[config.mk]
export PLATFORM = ihp-sg13g2
export DESIGN_NAME = cq_receiver
export DESIGN_NICKNAME = d
export VERILOG_FILES = /design/src/rtl/cq_receiver.sv
export SDC_FILE = /design/constraint.sdc
export NUM_CORES = 1
export LEC_CHECK = 0
export BUFFER_PORTS_ARGS = -buffer_cell sg13g2_buf_2
export CORE_MARGIN = 25
export CORE_UTILIZATION = 40
export DETAILED_ROUTE_END_ITERATION = 10
export PLACE_DENSITY = 0.92
export SYNTH_ARGS = -nofsm -noshare
export SYNTH_HDL_FRONTEND = slang
export SYNTH_SLANG_ARGS = --single-unit
[constraint.sdc]
create_clock -name clk -period 1.8 [get_ports clk]
set_input_delay 0.54 -clock clk [delete_from_list [all_inputs] [get_ports clk]]
set_output_delay 0.54 -clock clk [all_outputs]
set_load 0.01 [all_outputs]
[src/rtl/cq_receiver.sv]
// NVMe completion-queue receiver: AXI4 write slave for CQ entries, in-order host
// responses by command ID, and CQ1 head doorbell writer on an AXI4 master port.
module cq_receiver #(
  parameter int OUTSTANDING   = 16,
  parameter int NS_ID_WIDTH   = 4,
  parameter int NS_ADDR_WIDTH = 32,
  parameter int NS_DATA_WIDTH = 128,
  parameter int NM_ADDR_WIDTH = 32,
  parameter int NM_DATA_WIDTH = 128,
  parameter logic [NS_ADDR_WIDTH-1:0] CQ_BASE     = 'h20400,
  parameter logic [NM_ADDR_WIDTH-1:0] CQHDBL_ADDR = 'h100C
) (
  input  logic                         clk,
  input  logic                         rstn,
  input  logic [NS_ID_WIDTH-1:0]       ns_awid,
  input  logic [NS_ADDR_WIDTH-1:0]     ns_awaddr,
  input  logic [7:0]                   ns_awlen,
  input  logic [2:0]                   ns_awsize,
  input  logic [1:0]                   ns_awburst,
  input  logic                         ns_awvalid,
  output logic                         ns_awready,
  input  logic [NS_DATA_WIDTH-1:0]     ns_wdata,
  input  logic [NS_DATA_WIDTH/8-1:0]   ns_wstrb,
  input  logic                         ns_wlast,
  input  logic                         ns_wvalid,
  output logic                         ns_wready,
  output logic [NS_ID_WIDTH-1:0]       ns_bid,
  output logic [1:0]                   ns_bresp,
  output logic                         ns_bvalid,
  input  logic                         ns_bready,
  output logic [1:0]                   hp_bresp,
  output logic                         hp_bvalid,
  input  logic                         hp_bready,
  output logic [$clog2(OUTSTANDING)-1:0] cqdb_sqhead,
  output logic [NM_ADDR_WIDTH-1:0]     nm_awaddr,
  output logic [7:0]                   nm_awlen,
  output logic [2:0]                   nm_awsize,
  output logic [1:0]                   nm_awburst,
  output logic                         nm_awvalid,
  input  logic                         nm_awready,
  output logic [NM_DATA_WIDTH-1:0]     nm_wdata,
  output logic [NM_DATA_WIDTH/8-1:0]   nm_wstrb,
  output logic                         nm_wlast,
  output logic                         nm_wvalid,
  input  logic                         nm_wready,
  input  logic [1:0]                   nm_bresp,
  input  logic                         nm_bvalid,
  output logic                         nm_bready,
  output logic                         err_phase,
  output logic                         err_dup
);

  localparam int PW   = $clog2(OUTSTANDING);
  localparam int LANE = int'(CQHDBL_ADDR[$clog2(NM_DATA_WIDTH/8)-1:2]);

  typedef enum logic [1:0] {S_IDLE, S_DATA, S_RESP} ing_state_t;
  typedef enum logic [1:0] {DB_IDLE, DB_SEND, DB_RESP} db_state_t;

  ing_state_t ing_state;
  db_state_t  db_state;

  logic [PW-1:0]          cq_head, rung_head, db_val, rsp_ptr;
  logic                   exp_phase;
  logic [OUTSTANDING-1:0] valid, err;
  logic [31:0]            dw3;
  logic [PW-1:0]          slot;
  logic                   beat_hs, beat_ok, hp_hs;

  assign dw3     = ns_wdata[127:96];
  assign slot    = dw3[PW-1:0];
  assign beat_hs = ns_wvalid && ns_wready;
  assign beat_ok = beat_hs && (dw3[16] == exp_phase);
  assign hp_hs   = hp_bvalid && hp_bready;

  assign ns_bresp    = 2'b00;
  assign hp_bvalid   = valid[rsp_ptr];
  assign hp_bresp    = (valid[rsp_ptr] && err[rsp_ptr]) ? 2'b10 : 2'b00;
  assign cqdb_sqhead = rsp_ptr;

  // Ingress: one burst at a time, single B response per burst
  always_ff @(posedge clk or negedge rstn) begin
    if (!rstn) begin
      ing_state  <= S_IDLE;
      ns_awready <= 1'b1;
      ns_wready  <= 1'b0;
      ns_bvalid  <= 1'b0;
      ns_bid     <= '0;
    end else begin
      case (ing_state)
        S_IDLE: if (ns_awvalid) begin
          ns_bid     <= ns_awid;
          ns_awready <= 1'b0;
          ns_wready  <= 1'b1;
          ing_state  <= S_DATA;
        end
        S_DATA: if (ns_wvalid && ns_wlast) begin
          ns_wready <= 1'b0;
          ns_bvalid <= 1'b1;
          ing_state <= S_RESP;
        end
        S_RESP: if (ns_bready) begin
          ns_bvalid  <= 1'b0;
          ns_awready <= 1'b1;
          ing_state  <= S_IDLE;
        end
        default: ing_state <= S_IDLE;
      endcase
    end
  end

  // Reorder table: set on accepted entry, cleared as the host takes the response
  always_ff @(posedge clk or negedge rstn) begin
    if (!rstn) begin
      valid     <= '0;
      cq_head   <= '0;
      exp_phase <= 1'b1;
      rsp_ptr   <= '0;
      err_phase <= 1'b0;
      err_dup   <= 1'b0;
    end else begin
      if (hp_hs) begin
        valid[rsp_ptr] <= 1'b0;
        rsp_ptr        <= rsp_ptr + PW'(1);
      end
      if (beat_hs && !beat_ok) err_phase <= 1'b1;
      if (beat_ok) begin
        cq_head <= cq_head + PW'(1);
        if (cq_head == PW'(OUTSTANDING - 1)) exp_phase <= ~exp_phase;
        if (valid[slot]) err_dup <= 1'b1;
        else             valid[slot] <= 1'b1;
      end
    end
  end

  always_ff @(posedge clk) begin
    if (beat_ok && !valid[slot]) err[slot] <= |dw3[31:17];
  end

  // Doorbell: snapshot cq_head, send AW and W independently, wait for B
  always_ff @(posedge clk or negedge rstn) begin
    if (!rstn) begin
      db_state   <= DB_IDLE;
      nm_awvalid <= 1'b0;
      nm_wvalid  <= 1'b0;
      nm_bready  <= 1'b0;
      rung_head  <= '0;
    end else begin
      case (db_state)
        DB_IDLE: if (cq_head != rung_head) begin
          nm_awvalid <= 1'b1;
          nm_wvalid  <= 1'b1;
          db_state   <= DB_SEND;
        end
        DB_SEND: begin
          if (nm_awready) nm_awvalid <= 1'b0;
          if (nm_wready)  nm_wvalid  <= 1'b0;
          if ((!nm_awvalid || nm_awready) && (!nm_wvalid || nm_wready)) begin
            nm_bready <= 1'b1;
            db_state  <= DB_RESP;
          end
        end
        DB_RESP: if (nm_bvalid) begin
          nm_bready <= 1'b0;
          rung_head <= db_val;
          db_state  <= DB_IDLE;
        end
        default: db_state <= DB_IDLE;
      endcase
    end
  end

  always_ff @(posedge clk) begin
    if (db_state == DB_IDLE && cq_head != rung_head) db_val <= cq_head;
  end

  assign nm_awaddr  = CQHDBL_ADDR;
  assign nm_awlen   = 8'd0;
  assign nm_awsize  = 3'd2;
  assign nm_awburst = 2'b01;
  assign nm_wlast   = 1'b1;

  always_comb begin
    nm_wdata = '0;
    nm_wstrb = '0;
    nm_wdata[32*LANE +: 32] = 32'(db_val);
    nm_wstrb[4*LANE +: 4]   = 4'hF;
  end

  logic unused_ok;
  assign unused_ok = ^{ns_awaddr, ns_awlen, ns_awsize, ns_awburst, ns_wdata[95:0],
                       ns_wstrb, dw3[15:PW], nm_bresp, CQ_BASE};

endmodule

[ihp-sg13g2_excerpts/config.mk]
# Excerpt of ihp-sg13g2/config.mk
# A value set with ?= is a default, which the design's own settings replace.
export DONT_USE_CELLS += \
sg13g2_lgcp_1 \
sg13g2_sighold \
sg13g2_slgcp_1 \
sg13g2_dfrbp_2
export MIN_ROUTING_LAYER    ?= Metal2
export MAX_ROUTING_LAYER    ?= Metal5
[ihp-sg13g2_excerpts/tech.lef]
# Excerpt of ihp-sg13g2/lef/sg13g2_tech.lef
LAYER Metal2
  TYPE ROUTING ;
  DIRECTION VERTICAL ;
  PITCH 0.48 ;
  WIDTH 0.20 ;
END Metal2
LAYER Metal3
  TYPE ROUTING ;
  DIRECTION HORIZONTAL ;
  PITCH 0.42 ;
  WIDTH 0.20 ;
END Metal3
LAYER Metal4
  TYPE ROUTING ;
  DIRECTION VERTICAL ;
  PITCH 0.48 ;
  WIDTH 0.20 ;
END Metal4
LAYER Metal5
  TYPE ROUTING ;
  DIRECTION HORIZONTAL ;
  PITCH 0.42 ;
  WIDTH 0.20 ;
END Metal5
# Excerpt of ihp-sg13g2/lef/sg13g2_stdcell.lef
SITE CoreSite
  CLASS CORE ;
  SIZE 0.48 BY 3.78 ;
END CoreSite
[ihp-sg13g2_excerpts/setRC.tcl]
# Excerpt of ihp-sg13g2/setRC.tcl
# Resistance in kohm and capacitance in pF, per um of wire. Final timing uses extracted values instead.
set_layer_rc -layer Metal2 -resistance 2.53519E-03 -capacitance 1.69121E-04
set_layer_rc -layer Metal3 -resistance 1.54329E-03 -capacitance 1.82832E-04
set_layer_rc -layer Metal4 -resistance 6.31424E-04 -capacitance 1.66454E-04
set_layer_rc -layer Metal5 -resistance 6.84051E-04 -capacitance 8.57431E-05
set_wire_rc -signal -resistance 2.07259E-03 -capacitance 1.73072E-04
set_wire_rc -clock -resistance 2.48603E-03 -capacitance 1.44812E-04
[ihp-sg13g2_excerpts/cells.lib]
/* An excerpt, not the whole library; the values are those that the flow read. It holds, for a
   selection of cell families, the type with the most total area after synthesis of the first run.
   It also covers part of the worst setup path after synthesis of the first run. Some of that path's
   arcs have their delay table, with only the index points near the path's slews and loads. Where
   several tables fit an arc's edges, the slowest sets its delay; tables that set no delay on this
   path are left out. Other cells, attributes and tables are omitted. */
/* ihp-sg13g2/lib/sg13g2_stdcell_typ_1p20V_25C.lib */
library (sg13g2_stdcell_typ_1p20V_25C) {
  delay_model : table_lookup;
  capacitive_load_unit (1,pf);
  leakage_power_unit : "1pW";
  time_unit : "1ns";
  voltage_unit : "1V";
  input_threshold_pct_fall : 50;
  input_threshold_pct_rise : 50;
  nom_temperature : 25;
  nom_voltage : 1.2;
  output_threshold_pct_fall : 50;
  output_threshold_pct_rise : 50;
  slew_lower_threshold_pct_fall : 20;
  slew_lower_threshold_pct_rise : 20;
  slew_upper_threshold_pct_fall : 80;
  slew_upper_threshold_pct_rise : 80;
  operating_conditions (sg13g2_stdcell_typ_1p20V_25C) {
    process : 1;
    temperature : 25;
    voltage : 1.2;
  }
  lu_table_template (TIMING_DELAY_7x7ds1) {
    variable_1 : input_net_transition;
    variable_2 : total_output_net_capacitance;
  }
  cell (sg13g2_buf_1) {
    area : 7.2576;
    cell_leakage_power : 110.317;
    pin (X) {
      direction : "output";
      function : "A";
      max_capacitance : 0.3;
    }
    pin (A) {
      direction : "input";
      capacitance : 0.00226339;
    }
  }
  cell (sg13g2_buf_16) {
    area : 45.36;
    pin (X) {
      direction : "output";
      function : "A";
      max_capacitance : 4.8;
      timing () {
        related_pin : "A";
        timing_sense : positive_unate;
        timing_type : combinational;
        cell_rise (TIMING_DELAY_7x7ds1) {
          index_1 ("0.0186, 0.0966, 0.174");
          index_2 ("0.001, 0.3744");
          values ( \
            "0.0559696, 0.129942", \
            "0.09361, 0.168776", \
            "0.118026, 0.195208" \
          );
        }
      }
    }
    pin (A) {
      direction : "input";
      capacitance : 0.0170499;
    }
  }
  cell (sg13g2_dfrbpq_1) {
    area : 48.9888;
    cell_leakage_power : 510.516;
    pin (Q) {
      direction : "output";
      function : "IQ";
      max_capacitance : 0.3;
    }
    pin (CLK) {
      direction : "input";
      capacitance : 0.00276968;
    }
    pin (D) {
      direction : "input";
      capacitance : 0.00141962;
    }
    pin (RESET_B) {
      direction : "input";
      capacitance : 0.00508666;
    }
    ff (IQ,IQN) {
      clear : "RESET_B'";
      clocked_on : "CLK";
      next_state : "D";
    }
  }
  cell (sg13g2_mux2_1) {
    area : 18.144;
    cell_leakage_power : 246.339;
    pin (X) {
      direction : "output";
      function : "(!S*A0)+(S*A1)";
      max_capacitance : 0.3;
      timing () {
        related_pin : "S";
        timing_sense : negative_unate;
        timing_type : combinational;
        when : "(A0 * !A1)";
        cell_fall (TIMING_DELAY_7x7ds1) {
          index_1 ("0.0186, 0.0966");
          index_2 ("0.001, 0.0234");
          values ( \
            "0.138607, 0.204684", \
            "0.171992, 0.237997" \
          );
        }
      }
    }
    pin (A0) {
      direction : "input";
      capacitance : 0.00278055;
    }
    pin (A1) {
      direction : "input";
      capacitance : 0.00288461;
    }
    pin (S) {
      direction : "input";
      capacitance : 0.00505031;
    }
  }
  cell (sg13g2_mux2_2) {
    area : 19.9584;
    pin (X) {
      direction : "output";
      function : "(!S*A0)+(S*A1)";
      max_capacitance : 0.6;
      timing () {
        related_pin : "S";
        timing_sense : negative_unate;
        timing_type : combinational;
        when : "(A0 * !A1)";
        cell_fall (TIMING_DELAY_7x7ds1) {
          index_1 ("0.0186, 0.0966");
          index_2 ("0.001, 0.0468");
          values ( \
            "0.15996, 0.238554", \
            "0.193317, 0.272163" \
          );
        }
      }
    }
    pin (A0) {
      direction : "input";
      capacitance : 0.00277208;
    }
    pin (A1) {
      direction : "input";
      capacitance : 0.00287527;
    }
    pin (S) {
      direction : "input";
      capacitance : 0.00504218;
    }
  }
  cell (sg13g2_mux4_1) {
    area : 38.1024;
    pin (X) {
      direction : "output";
      function : "(A0*(!S0*!S1))+(A1*(S0*!S1))+(A2*(!S0*S1))+(A3*(S0*S1))";
      max_capacitance : 0.3;
      timing () {
        related_pin : "A3";
        timing_sense : positive_unate;
        timing_type : combinational;
        cell_fall (TIMING_DELAY_7x7ds1) {
          index_1 ("0.0186, 0.0966");
          index_2 ("0.001, 0.0234");
          values ( \
            "0.171646, 0.252591", \
            "0.202228, 0.283032" \
          );
        }
      }
    }
    pin (A0) {
      direction : "input";
      capacitance : 0.0027824;
    }
    pin (A1) {
      direction : "input";
      capacitance : 0.00275974;
    }
    pin (A2) {
      direction : "input";
      capacitance : 0.00278105;
    }
    pin (A3) {
      direction : "input";
      capacitance : 0.00284281;
    }
    pin (S0) {
      direction : "input";
      capacitance : 0.00824878;
    }
    pin (S1) {
      direction : "input";
      capacitance : 0.00501805;
    }
  }
  cell (sg13g2_nor2_2) {
    area : 10.8864;
    pin (Y) {
      direction : "output";
      function : "!(A+B)";
      max_capacitance : 0.3;
      timing () {
        related_pin : "A";
        timing_sense : negative_unate;
        timing_type : combinational;
        cell_rise (TIMING_DELAY_7x7ds1) {
          index_1 ("0.0186, 0.0966, 0.174");
          index_2 ("0.001, 0.0234, 0.039");
          values ( \
            "0.0393946, 0.106203, 0.15156", \
            "0.0627281, 0.136898, 0.183051", \
            "0.0745904, 0.16073, 0.209575" \
          );
        }
      }
    }
    pin (A) {
      direction : "input";
      capacitance : 0.00580332;
    }
    pin (B) {
      direction : "input";
      capacitance : 0.00560432;
    }
  }
  cell (sg13g2_or4_1) {
    area : 14.5152;
    pin (X) {
      direction : "output";
      function : "(A+B+C+D)";
      max_capacitance : 0.3;
      timing () {
        related_pin : "C";
        timing_sense : positive_unate;
        timing_type : combinational;
        cell_fall (TIMING_DELAY_7x7ds1) {
          index_1 ("0.0186, 0.0966, 0.174");
          index_2 ("0.001, 0.0234");
          values ( \
            "0.166238, 0.252877", \
            "0.191865, 0.279143", \
            "0.213231, 0.301363" \
          );
        }
      }
    }
    pin (A) {
      direction : "input";
      capacitance : 0.00258785;
    }
    pin (B) {
      direction : "input";
      capacitance : 0.00249715;
    }
    pin (C) {
      direction : "input";
      capacitance : 0.00246439;
    }
    pin (D) {
      direction : "input";
      capacitance : 0.00238229;
    }
  }
}
### Yosys cells after proc, flatten, opt, wreduce, memory -nomap -nowiden

Cells that the tools add are included.

* flip-flop bits (word level): 65
* bits of input ports: 205
* output and inout port bits: 211
* word-level logic and storage cells: 120

* add/sub/neg operators: 2
* order comparisons: 4
* equal/unequal tests: 15
* multiplexer cells: 40
* bitwise gates (word level): 4
* reduce and logical (&&, ||, !) cells: 37

Operator list (number)
* $mux W16: 3
* $reduce_and A3 Y1: 8
* $and A16 B16 Y16: 1
* $bwmux W16: 1
* $mux W1: 16
* $not A16 Y16: 1
* $or A16 B16 Y16: 1
* $reduce_or A15 Y1: 1
* $mux W2: 7
* $ne A2 B2 Y1 const B: 7
* $bmux W1 S4: 3
* $pmux W1 S2: 6
* $pmux W2 S3: 2
* $logic_and A1 B1 Y1: 11
* $lt A4 B5 Y1 const B: 2
* $reduce_bool A2 Y1: 5
* $add A4 B1 Y4 const B: 2
* $demux W1 S4: 2
* $ge A4 B1 Y1 const B: 2
* $reduce_and A2 Y1: 4
* $eq A2 B1 Y1 const B: 2
* $eq A2 B2 Y1 const B: 2
* $eq A4 B4 Y1 const B: 1
* $logic_not A1 Y1: 4
* 6 further kinds: 8

### Depth between registers and ports, before layout

Gate-level depths: netlist of the first run.

* depth in word-level cells: 10
* depth in mapped cells: 7
* mapped depth without buffers: 5

### Worst setup path before layout of the first run

OpenSTA, ideal clock, no wires.

* kind: input port to flip-flop
* start: input ns_wdata[96]
* end: register err[2]
* library setup time: 0.122 ns
* arrival time: 1.469 ns
* data required time: 1.678 ns
* setup slack: 0.209 ns
* stages: 6
* path buffers: 1
* path through: buf_16 mux2_2 mux4_1 or4_1 nor2_2 mux2_1

* word-level cells in the longest chain between the ends: 5
* elaborated cells on any way between the ends: 10
* classes of those cells: order compare (2); mux (5); reduce/logical (3)

RTL lines
* start, declared: RTL line 22 `input logic [NS_DATA_WIDTH-1:0] ns_wdata,`
* $lt A4 B5 Y1 (not written as such) / $ge A4 B1 Y1 (equally long branches): RTL line 136 `if (beat_ok && !valid[slot]) err[slot] <= |dw3[31:17];`
* $logic_and A1 B1 Y1 (not written as such): RTL line 136
* $mux W1 (not written as such): RTL line 136
* $demux W1 S4: RTL line 136
* $bwmux W16: RTL line 136
* end signal, assigned by index: RTL line 136
* end, declared: RTL line 64 `logic [OUTSTANDING-1:0] valid, err;`

Parallel ways exist; a longest one is shown, timed or not. The select of a mux whose other input is x is not followed.
A chain may end at the register's enable or synchronous reset.

### Worst setup path after layout of the first run

* start: register rsp_ptr[1] (netlist: cqdb_sqhead[1])
* end: output hp_bresp[1]

* word-level cells in the longest chain between the ends: 4
* elaborated cells on any way between the ends: 6
* classes of those cells: mux (5); reduce/logical (1)

RTL lines
* start, declared: RTL line 62 `logic [PW-1:0] cq_head, rung_head, db_val, rsp_ptr;`
* start signal, assigned: RTL line 123 `rsp_ptr <= rsp_ptr + PW'(1);`
* $bmux W1 S4: RTL line 77 `assign hp_bresp = (valid[rsp_ptr] && err[rsp_ptr]) ? 2'b10 : 2'b00;`
* $mux W1 (not written as such): RTL line 77
* $logic_and A1 B1 Y1 (*): RTL line 77
* $mux W2 (*): RTL line 77
* end, declared: RTL line 31 `output logic [1:0] hp_bresp,`

Every way passes the cells marked *; elsewhere a longest branch is shown, timed or not. The select of a mux whose other input is x is not followed.

### The excerpt's cells in the synthesized netlist of the first run

Cells by type
* dfrbpq_1: number 65, area 3184.3 µm²
* buf_1: number 193, area 1400.7 µm²
* mux2_1: number 36, area 653.2 µm²
* mux4_1: number 8, area 304.8 µm²
* mux2_2: number 7, area 139.7 µm²
* nor2_2: number 8, area 87.1 µm²
* buf_16: number 1, area 45.4 µm²
* or4_1: number 2, area 29.0 µm²
* other types (25): number 168, area 1565.8 µm²
* all cells: number 488, area 7410.0 µm²

### Worst setup path after synthesis of the first run, arc by arc

OpenSTA, ideal clock, no wires.

* kind: input port to flip-flop
* arrival at the input port: 0.5400 ns

Arcs
* buf_16: pins A to X, transitions rise to rise, slew at the input 0.0000 ns, fanout 10, load capacitance 0.0414 pF, cell delay 0.0550 ns
* mux2_2: pins S to X, transitions rise to fall, slew at the input 0.0234 ns, fanout 1, load capacitance 0.0028 pF, cell delay 0.1651 ns
* mux4_1: pins A3 to X, transitions fall to fall, slew at the input 0.0366 ns, fanout 3, load capacitance 0.0076 pF, cell delay 0.2027 ns
* or4_1: pins C to X, transitions fall to fall, slew at the input 0.0527 ns, fanout 4, load capacitance 0.0226 pF, cell delay 0.2613 ns
* nor2_2: pins A to Y, transitions fall to rise, slew at the input 0.1046 ns, fanout 2, load capacitance 0.0074 pF, cell delay 0.0854 ns
* mux2_1: pins S to X, transitions rise to fall, slew at the input 0.0639 ns, fanout 1, load capacitance 0.0014 pF, cell delay 0.1593 ns

* arrival time: 1.4687 ns
* data required time: 1.6782 ns
* setup slack: 0.2094 ns

==> results of run 1 <==
-- worst reg2reg max path: stages, from the launching register on --
cell and delay (ps):
dfrbpq_2 200, buf_8 90, mux2_1 160, o21ai_1 140, buf_1 100, buf_1 70
buf_1 60, buf_1 60, buf_1 60, buf_1 70, buf_1 60, buf_1 70
buf_1 100, or2_1 120, or2_1 110, a21o_1 100
-- cells in the final DEF, fill, tap and decap left out, types with 2 or more instances in the layout --
cell type	count
a21o_1	10
a21oi_1	9
and2_1	4
and3_1	3
buf_1	40
buf_2	57
buf_4	3
buf_8	20
dfrbpq_1	62
dfrbpq_2	3
inv_1	22
mux2_1	36
mux2_2	7
mux4_1	8
nand2_1	21
nand2b_1	16
nand3_1	7
nor2_1	18
nor2_2	11
nor2b_1	4
nor3_1	9
nor3_2	2
nor4_1	4
o21ai_1	19
or2_1	4
or4_1	2
tiehi	30
tielo	179
xnor2_1	6
xor2_1	7
-- state kept, by name (all words and copies together) (netlist names), 2 cells and up --
signal,cells
cq_head,4
cqdb_sqhead,4
rung_head,4
db_state,2
ns_bid,4
valid,16
err,16
db_val,4
ing_state,2
-- routing by layer --
layer   part of all wire  track usage  up-vias
Metal3              0.39       0.0972       44
Metal4             0.014            0        0
Metal1                 -            -     1545
Metal2              0.59        0.180     1192
Metal5                 0            0        -
-- stage by stage --
step / power (uW) / util
finish: 6200 / 0.495
floorplan: 4360 / -
CTS: 6130 / 0.492
detailed placement: 4860 / 0.458
global placement: 4810 / 0.458
global route: 6550 / 0.495
-- report_power, final --
| part | total (uW) | switching [uW] | internal (uW) |
|---|---|---|---|
| Combinational | 1970 | 932 | 1040 |
| Clock | 1130 | 435 | 694 |
| Sequential | 3100 | 297 | 2800 |
| Total | 6200 | 1660 | 4540 |
-- final timing paths --
path / slack (ps) / start / cells past startpoint / end
worst min register to register: 290 / err_phase$_DFFE_PN0P_ / 2 / err_phase$_DFFE_PN0P_
worst max register to register: 110 / cqdb_sqhead[1]$_DFFE_PN0P_ / 15 / valid[13]$_DFF_PN0_
worst max-delay path: -20 / cqdb_sqhead[1]$_DFFE_PN0P_ / 7 / hp_bresp[1]
max in group asynchronous: 990 / rstn / 3 / cq_head[3]$_DFFE_PN0P_
worst min-delay path: 290 / err_phase$_DFFE_PN0P_ / 2 / err_phase$_DFFE_PN0P_
min in group asynchronous: 460 / rstn / 1 / cqdb_sqhead[2]$_DFFE_PN0P_
-- Yosys cell counts --
master    instances
nor3_1           11
nor2b_1           4
mux2_1           36
nand2_1          21
or3_1             1
dfrbpq_1         65
xor2_1            7
a21o_1           10
tiehi             1
nand3_1           7
buf_2             6
o21ai_1          19
and3_1            3
buf_16            1
tielo             1
or2_2             1
nand3b_1          1
buf_1           193
nand4_1           1
or4_1             2
nand2b_1         16
nor4_1            5
or4_2             1
mux2_2            7
and2_1            4
mux4_1            8
a22oi_1           1
nor2_2            8
a21oi_1           9
nor2_1           21
inv_1             7
or2_1             4
xnor2_1           6
-- layout make-up --
class	count	area, sq um
fillers	1034	9050
flip-flops and latches	65	3190
multi-input cells	214	2710
tie cells	209	1520
repair buffers	103	931
clock buffers	17	392
clock inverters	15	81.6
inverters	7	38.1
-- repair_timing --
action | CTS | global route
setup buffers | 15 | 4
resized for setup | 6 | 5
pin swaps | 3 | 6
setup endpoints to repair | 2 | 13
cloned | 0 | 0
-- cells by family (layout without fill, tap and decap cells) --
| group | Yosys count | after routing | synth area share |
|---|---|---|---|
| buffers and inverters | 207 | 142 | 0.208 |
| XOR/XNOR | 13 | 13 | 0.0255 |
| AO/OA/AOI/OAI | 39 | 39 | 0.0529 |
| flip-flops | 65 | 65 | 0.430 |
| AND/OR/NAND/NOR | 111 | 111 | 0.134 |
| other | 2 | 209 | 0.00196 |
| multiplexers | 51 | 51 | 0.148 |
==> flow_summary.ini, run 1 <==
[hold_path]
hold_class = reg -> reg

[route]
wl_metal3_mm = 7.04
routed_wl_mm = 18.0
vias_per_cell = 4.41
metal4_length_um = 252
vias = 2781
drc = 0
wl_per_cell_um = 28.5
drtAntennaViolNets = 0
firstDrtPassIters = 4
first_iter_violations = 218
metal2_length_mm = 10.7

[floorplan]
die-height_um = 186
floorplan.initialDensity = 0.414
die_w_um = 186
dieArea_sq_um = 34600
n_tap_cell = 0
rows = 35
core-area_sq_um = 17900
ioPinCount = 416

[critical_path]
cp-start-kind = flip-flop
crit_family = simple AND/OR/NAND/NOR gates
crit_type = reg -> out
crit_buf_inv = 2
crit_chain = buf_1 -> mux2_1 -> nor3_2 -> nor4_2 -> or2_1 -> and2_1 -> buf_2
endpoint_kind = output pin
crit_arrival_ps = 1280
max_stage_delay_ps = 200
worst_path_max_delay_cell = dfrbpq_2
cp.required_ps = 1260
cp_max_fo = 3

[timing]
slew_headroom = 0.847
slew_viol_final = 0
drv_fanout = 1
fin_tns_setup_ps = -29.2
setup_viol = 2
min_period_ps = 1820
fin_crit_sh = 1.01
rsz0062_at_grt = yes
worstMarginPinSlew_ps = 385
fin_ws_ps = -16.7
fin_hold_ws_ps = 287
hold_viol = 0
fmax_mhz = 550
skew_ps = 13.8

[synthesis]
syn_area_per_cell_sq_um = 15.2
synth_top_area_frac = 0.430
yosysSeqAreaShare = 0.430
synthDistinctLibCells = 33
synth_warnings = 1
ys_top_cells_by_area = dfrbpq_1 (43%), buf_1 (19%), mux2_1 (8.8%)
yosysTopAreaCell = dfrbpq_1
syn_inst = 488
synthesis.area_sq_um = 7410
ys_ff_latch = 65

[place]
gp_congestion = 0.588
pre_cts_slack_ps = -4.55
dp.cells = 580
place_area_sq_um = 8200
port_buffers = 55
dp_hpwl_mm = 15.2

[clocking]
clkTransAtPathRegs_ps = 30
clk_latency_ps = 330
cts_max_level = 4
cts_tree = built
hold_buffers = 0
cts_buffer_depth = 2
numCtsBuffers = 17
cts-root-buf = buf_4
numClockSinks = 65

[run_status]
outcome = finished, violations left
violations = max-fanout violations, negative setup slack

[final_layout]
area_growth_pct = 19.5
final_layout_size_suffix_gt1_frac = 0.168
antennaDiodeCount = 0
final_nets = 822
fin_cells = 630
design_area_sq_um = 8860

[global_route]
grt.total_usage = 0.0669
antenna_found_initial = 0
grt.overflow.total = 0
grt_pass1_wl_mm = 24.4
grt_max_degree = 17
grt_pass1_vias = 2993

[pwr]
peakVddDrop_mv = 6.33
p_per_area_nw_per_um2 = 700
p_leak_uw = 0.608

[flow_run]
max_cap_violations = 0
Note: power is estimated with default switching activity, not from simulation.
==> run 2, diff against run 1 <==
--- a/config.mk
+++ b/config.mk
@@ -10,6 +10,7 @@
 export CORE_UTILIZATION = 40
 export DETAILED_ROUTE_END_ITERATION = 10
 export PLACE_DENSITY = 0.92
+export REMOVE_ABC_BUFFERS = 1
 export SYNTH_ARGS = -nofsm -noshare
 export SYNTH_HDL_FRONTEND = slang
 export SYNTH_SLANG_ARGS = --single-unit
==> flow_summary.ini, run 2 (synthesized netlist as in run 1, its figures left out) <==
[clocking]
clk_latency_ps = 340
numClockSinks = 65
cts_max_level = 4
cts_buffer_depth = 2
numCtsBuffers = 17
cts-root-buf = buf_4
clkTransAtPathRegs_ps = 30
cts_tree = built

[final_layout]
antennaDiodeCount = 0
reg_top3 = err x16, valid x16
layout_commonest_cell = tielo
final_layout_size_suffix_gt1_frac = 0.169
area_growth_pct = 18.4
final_nets = 813
mostFrequentLayoutCells = tielo (179), dfrbpq_1 (63), buf_2 (59)
fin_cells = 621
nFillCells = 1001

[critical_path]
cp.required_ps = 1260
cp-start-kind = flip-flop
crit_type = reg -> out
crit_family = simple AND/OR/NAND/NOR gates
max_stage_delay_ps = 260
crit_chain = buf_8 -> mux4_1 -> nor2_2 -> nor3_2 -> or2_1 -> and2_1 -> buf_2
cp_max_fo = 8
crit_arrival_ps = 1310
worst_path_max_delay_cell = dfrbpq_2
endpoint_kind = output pin
crit_buf_inv = 2

[route]
drc = 0
routed_wl_mm = 18.0
first_iter_violations = 151
vias_per_cell = 4.54
drtAntennaViolNets = 0
firstDrtPassIters = 4
wl_per_cell_um = 28.9
vias = 2822

[timing]
fin_ws_ps = -54.8
min_period_ps = 1850
slew_headroom = 0.849
worstMarginPinSlew_ps = 378
fin_crit_sh = 1.03
skew_ps = 8.83
drv_fanout = 1
setup_viol = 1
fin_hold_ws_ps = 287
rsz0062_at_grt = yes
fmax_mhz = 539
hold_viol = 0
slew_viol_final = 0

[floorplan]
dieArea_sq_um = 34600
floorplan.initialDensity = 0.414
core-area_sq_um = 17900
die_w_um = 186
die-height_um = 186
n_tap_cell = 0
ioPinCount = 416
rows = 35

[global_route]
antenna_found_initial = 0
grt.overflow.total = 0
grt_pass1_wl_mm = 25.1
grt.total_usage = 0.0692
grt_pass1_vias = 3092
grt_max_degree = 17

[flow_run]
max_cap_violations = 0

[run_status]
outcome = finished, violations left
violations = max-fanout violations, negative setup slack

[place]
pre_cts_slack_ps = -10.1
dp_hpwl_mm = 15.4
port_buffers = 55
dp.cells = 587
gp_congestion = 0.608

[pwr]
p_per_area_nw_per_um2 = 694
peakVddDrop_mv = 12.0
p_leak_uw = 0.622

[hold_path]
hold_class = reg -> reg
## run 2: cell count changes in the layout (fill, tap and decap cells not counted)
cell / previous run / this run
buf_1: 40 / 31
buf_2: 57 / 59
buf_4: 3 / 2
buf_8: 20 / 19
dfrbpq_1: 62 / 63
dfrbpq_2: 3 / 2
## run 2: layer usage
layer | wire length [um] | share of wire | GRT usage | vias to the layer above
Metal1 | - | - | - | 1534
Metal2 | 9650 | 0.54 | 0.170 | 1234
Metal3 | 7900 | 0.44 | 0.110 | 54
Metal4 | 417 | 0.023 | 0.00354 | 0
Metal5 | 0 | 0 | 0 | -
## run 2: power breakdown
part           internal (uW)  total [uW]  switching [uW]
Sequential              2800        3130             331
Clock                    694        1130             432
Combinational            960        1820             865
## run 2: final cells by class
class	count	area [sq um]	share of cell area
clock inverters	15	81.6	0.00931
flip-flops and latches	65	3190	0.363
multi-input cells	214	2710	0.309
inverters	7	38.1	0.00434
clock buffers	17	392	0.0447
repair buffers	94	846	0.0964
tie cells	209	1520	0.173
## run 2: per-stage QoR
stage                     total power (uW)   util  setup TNS [ps]  cell area (sq um)
final                                 6090  0.490           -54.8               8770
after detailed placement              4850  0.459           -19.6               8220
after global routing                  6410  0.490            -218               8770
after global placement                4790  0.459           -6.38               8220
after floorplan                       4240      -               0               7410
after CTS                             6070  0.489           -68.9               8760
## run 2: final timing paths
path | start | end | slack [ps] | depth (start not counted)
setup / recovery | cqdb_sqhead[1]$_DFFE_PN0P_ | hp_bresp[1] | -50 | 7
hold / removal | err_dup$_DFFE_PN0P_ | err_dup$_DFFE_PN0P_ | 290 | 1
setup reg to reg | cqdb_sqhead[1]$_DFFE_PN0P_ | valid[7]$_DFF_PN0_ | 520 | 6
min in group asynchronous | rstn | nm_bready$_DFFE_PN0P_ | 430 | 1
max in group asynchronous | rstn | valid[2]$_DFF_PN0_ | 930 | 3
hold reg to reg | err_dup$_DFFE_PN0P_ | err_dup$_DFFE_PN0P_ | 290 | 1
## run 2: what timing repair did
item                                    4_1_cts  5_1_grt
hold buffers                                  0        0
gates resized for setup                      12        0
cloned                                        0        0
endpoints found under the setup margin        2        2
pin swaps                                     1        1
endpoints found under the hold margin         0        0
setup buffers                                 1        1
==> run 3, diff against run 2 <==
--- a/config.mk
+++ b/config.mk
@@ -7,9 +7,9 @@
 export LEC_CHECK = 0
 export BUFFER_PORTS_ARGS = -buffer_cell sg13g2_buf_2
 export CORE_MARGIN = 25
-export CORE_UTILIZATION = 40
+export CORE_UTILIZATION = 37
 export DETAILED_ROUTE_END_ITERATION = 10
-export PLACE_DENSITY = 0.92
+export PLACE_DENSITY = 0.9
 export REMOVE_ABC_BUFFERS = 1
 export SYNTH_ARGS = -nofsm -noshare
 export SYNTH_HDL_FRONTEND = slang
==> constraint.sdc (replaced) <==
create_clock -name clk -period 1.63 [get_ports clk]
set_input_delay 0.489 -clock clk [delete_from_list [all_inputs] [get_ports clk]]
set_output_delay 0.489 -clock clk [all_outputs]
set_load 0.01 [all_outputs]
==> flow_summary.ini, run 3 (synthesized netlist as in run 1, its figures left out) <==
[critical_path]
crit_type = reg -> out
cp_max_fo = 4
worst_path_max_delay_cell = dfrbpq_2
crit_arrival_ps = 1240
endpoint_kind = output pin
max_stage_delay_ps = 200
cp-start-kind = flip-flop
cp.required_ps = 1140
crit_chain = buf_8 -> mux2_1 -> o21ai_1 -> nor3_2 -> or2_1 -> and2_1 -> buf_2
crit_buf_inv = 2
crit_family = simple AND/OR/NAND/NOR gates

[run_status]
violations = max-fanout violations, negative setup slack
outcome = finished, violations left

[final_layout]
post-route-util = 0.472
design_area_sq_um = 9290
layout_commonest_cell = tielo
reg_top3 = err x16, valid x16
antennaDiodeCount = 0
area_growth_pct = 25.4
final_nets = 834
mostFrequentLayoutCells = tielo (179), buf_2 (64), dfrbpq_1 (63)
fin_cells = 642
final_layout_size_suffix_gt1_frac = 0.171

[global_route]
grt_pass1_vias = 3138
grt_max_degree = 17
grt.total_usage = 0.0637
grt.overflow.total = 0
antenna_found_initial = 0
grt_pass1_wl_mm = 25.2

[place]
place_area_sq_um = 8300
dp.cells = 597
dp_hpwl_mm = 15.0
port_buffers = 55
gp_congestion = 0.553

[clocking]
clkTransAtPathRegs_ps = 30
clk_latency_ps = 290
cts_buffer_depth = 2
cts_tree = built
cts-root-buf = buf_8
cts_max_level = 4
hold_buffers = 0
numCtsBuffers = 17
numClockSinks = 65

[timing]
fin_tns_setup_ps = -189
setup_viol = 2
min_period_ps = 1730
hold_viol = 0
rsz0062_at_grt = yes
skew_ps = 7.25
fin_ws_ps = -96.8
fin_hold_ws_ps = 285
slew_headroom = 0.825
slew_viol_final = 0
fmax_mhz = 579
worstMarginPinSlew_ps = 439
fin_crit_sh = 1.06
drv_fanout = 1

[pwr]
peakVddDrop_mv = 39.1
p_leak_uw = 0.710
p_per_area_nw_per_um2 = 829

[route]
drc = 0
routed_wl_mm = 18.1
vias_per_cell = 4.54
wl_per_cell_um = 28.2
firstDrtPassIters = 4
vias = 2917
drtAntennaViolNets = 0
first_iter_violations = 226

[floorplan]
die-height_um = 192
ioPinCount = 416
floorplan.initialDensity = 0.377
rows = 37
dieArea_sq_um = 36700
n_tap_cell = 0
core-area_sq_um = 19700
die_w_um = 192

[hold_path]
hold_class = reg -> reg

[flow_run]
max_cap_violations = 0
## run 3: changes by cell type in the layout (fill, tap and decap cells not counted), sizes merged
| cell | change |
|---|---|
| buf | +21 |
## run 3: final timing paths
check                                      startpoint                    endpoint  slack (ps)  cells after the start
max                        cqdb_sqhead[1]$_DFFE_PN0P_                 hp_bresp[1]        -100                      7
min                             err_phase$_DFFE_PN0P_       err_phase$_DFFE_PN0P_         290                      2
max reg2reg                cqdb_sqhead[1]$_DFFE_PN0P_  cqdb_sqhead[2]$_DFFE_PN0P_         140                     13
min reg2reg                     err_phase$_DFFE_PN0P_       err_phase$_DFFE_PN0P_         290                      2
max in group asynchronous                        rstn          valid[3]$_DFF_PN0_         850                      3
min in group asynchronous                        rstn    rung_head[1]$_DFFE_PN0P_         440                      1
## run 3: cell type report
cell class,count,area [sq um]
tie,209,1520
fill,1119,10400
clock inverter,15,81.6
sequential,65,3190
multi-input combinational,214,2710
clock buffer,17,749
inverter,7,38.1
timing repair buffer,115,1010
## run 3: timing repair
action | 4_1_cts | 5_1_grt
gates resized for setup | 10 | 2
pin swaps | 3 | 7
endpoints found under the hold margin | 0 | 0
endpoints found under the setup margin | 2 | 13
setup buffers | 13 | 4
## run 3: power breakdown
part           switching [uW]  total (uW)  internal (uW)
sequential                350        3450           3100
clock                     602        2100           1490
combinational            1010        2160           1150
## run 3: metrics by stage
| step | setup WS (ps) | total power, uW |
|---|---|---|
| CTS | -116 | 7660 |
| floorplan | 56.2 | 4680 |
| global route | -191 | 8060 |
| finish | -96.8 | 7700 |
| global placement | -128 | 5330 |
| detailed placement | -144 | 5390 |
## run 3: metal layers
metal | GRT usage | share of wire | wire length (um)
Metal5 | 0 | 0 | 0
Metal4 | 0 | 0.020 | 358
Metal2 | 0.178 | 0.60 | 10800
Metal3 | 0.0873 | 0.38 | 6910
## run 3: worst reg2reg max path, stage delays in order (launching register included)
cell	delay, ps
dfrbpq_2	200
buf_8	90
mux2_1	160
o21ai_1	160
buf_1	120
buf_1	60
buf_1	60
buf_1	60
buf_1	60
buf_1	80
nor2_2	80
buf_1	80
buf_1	70
a22oi_1	70
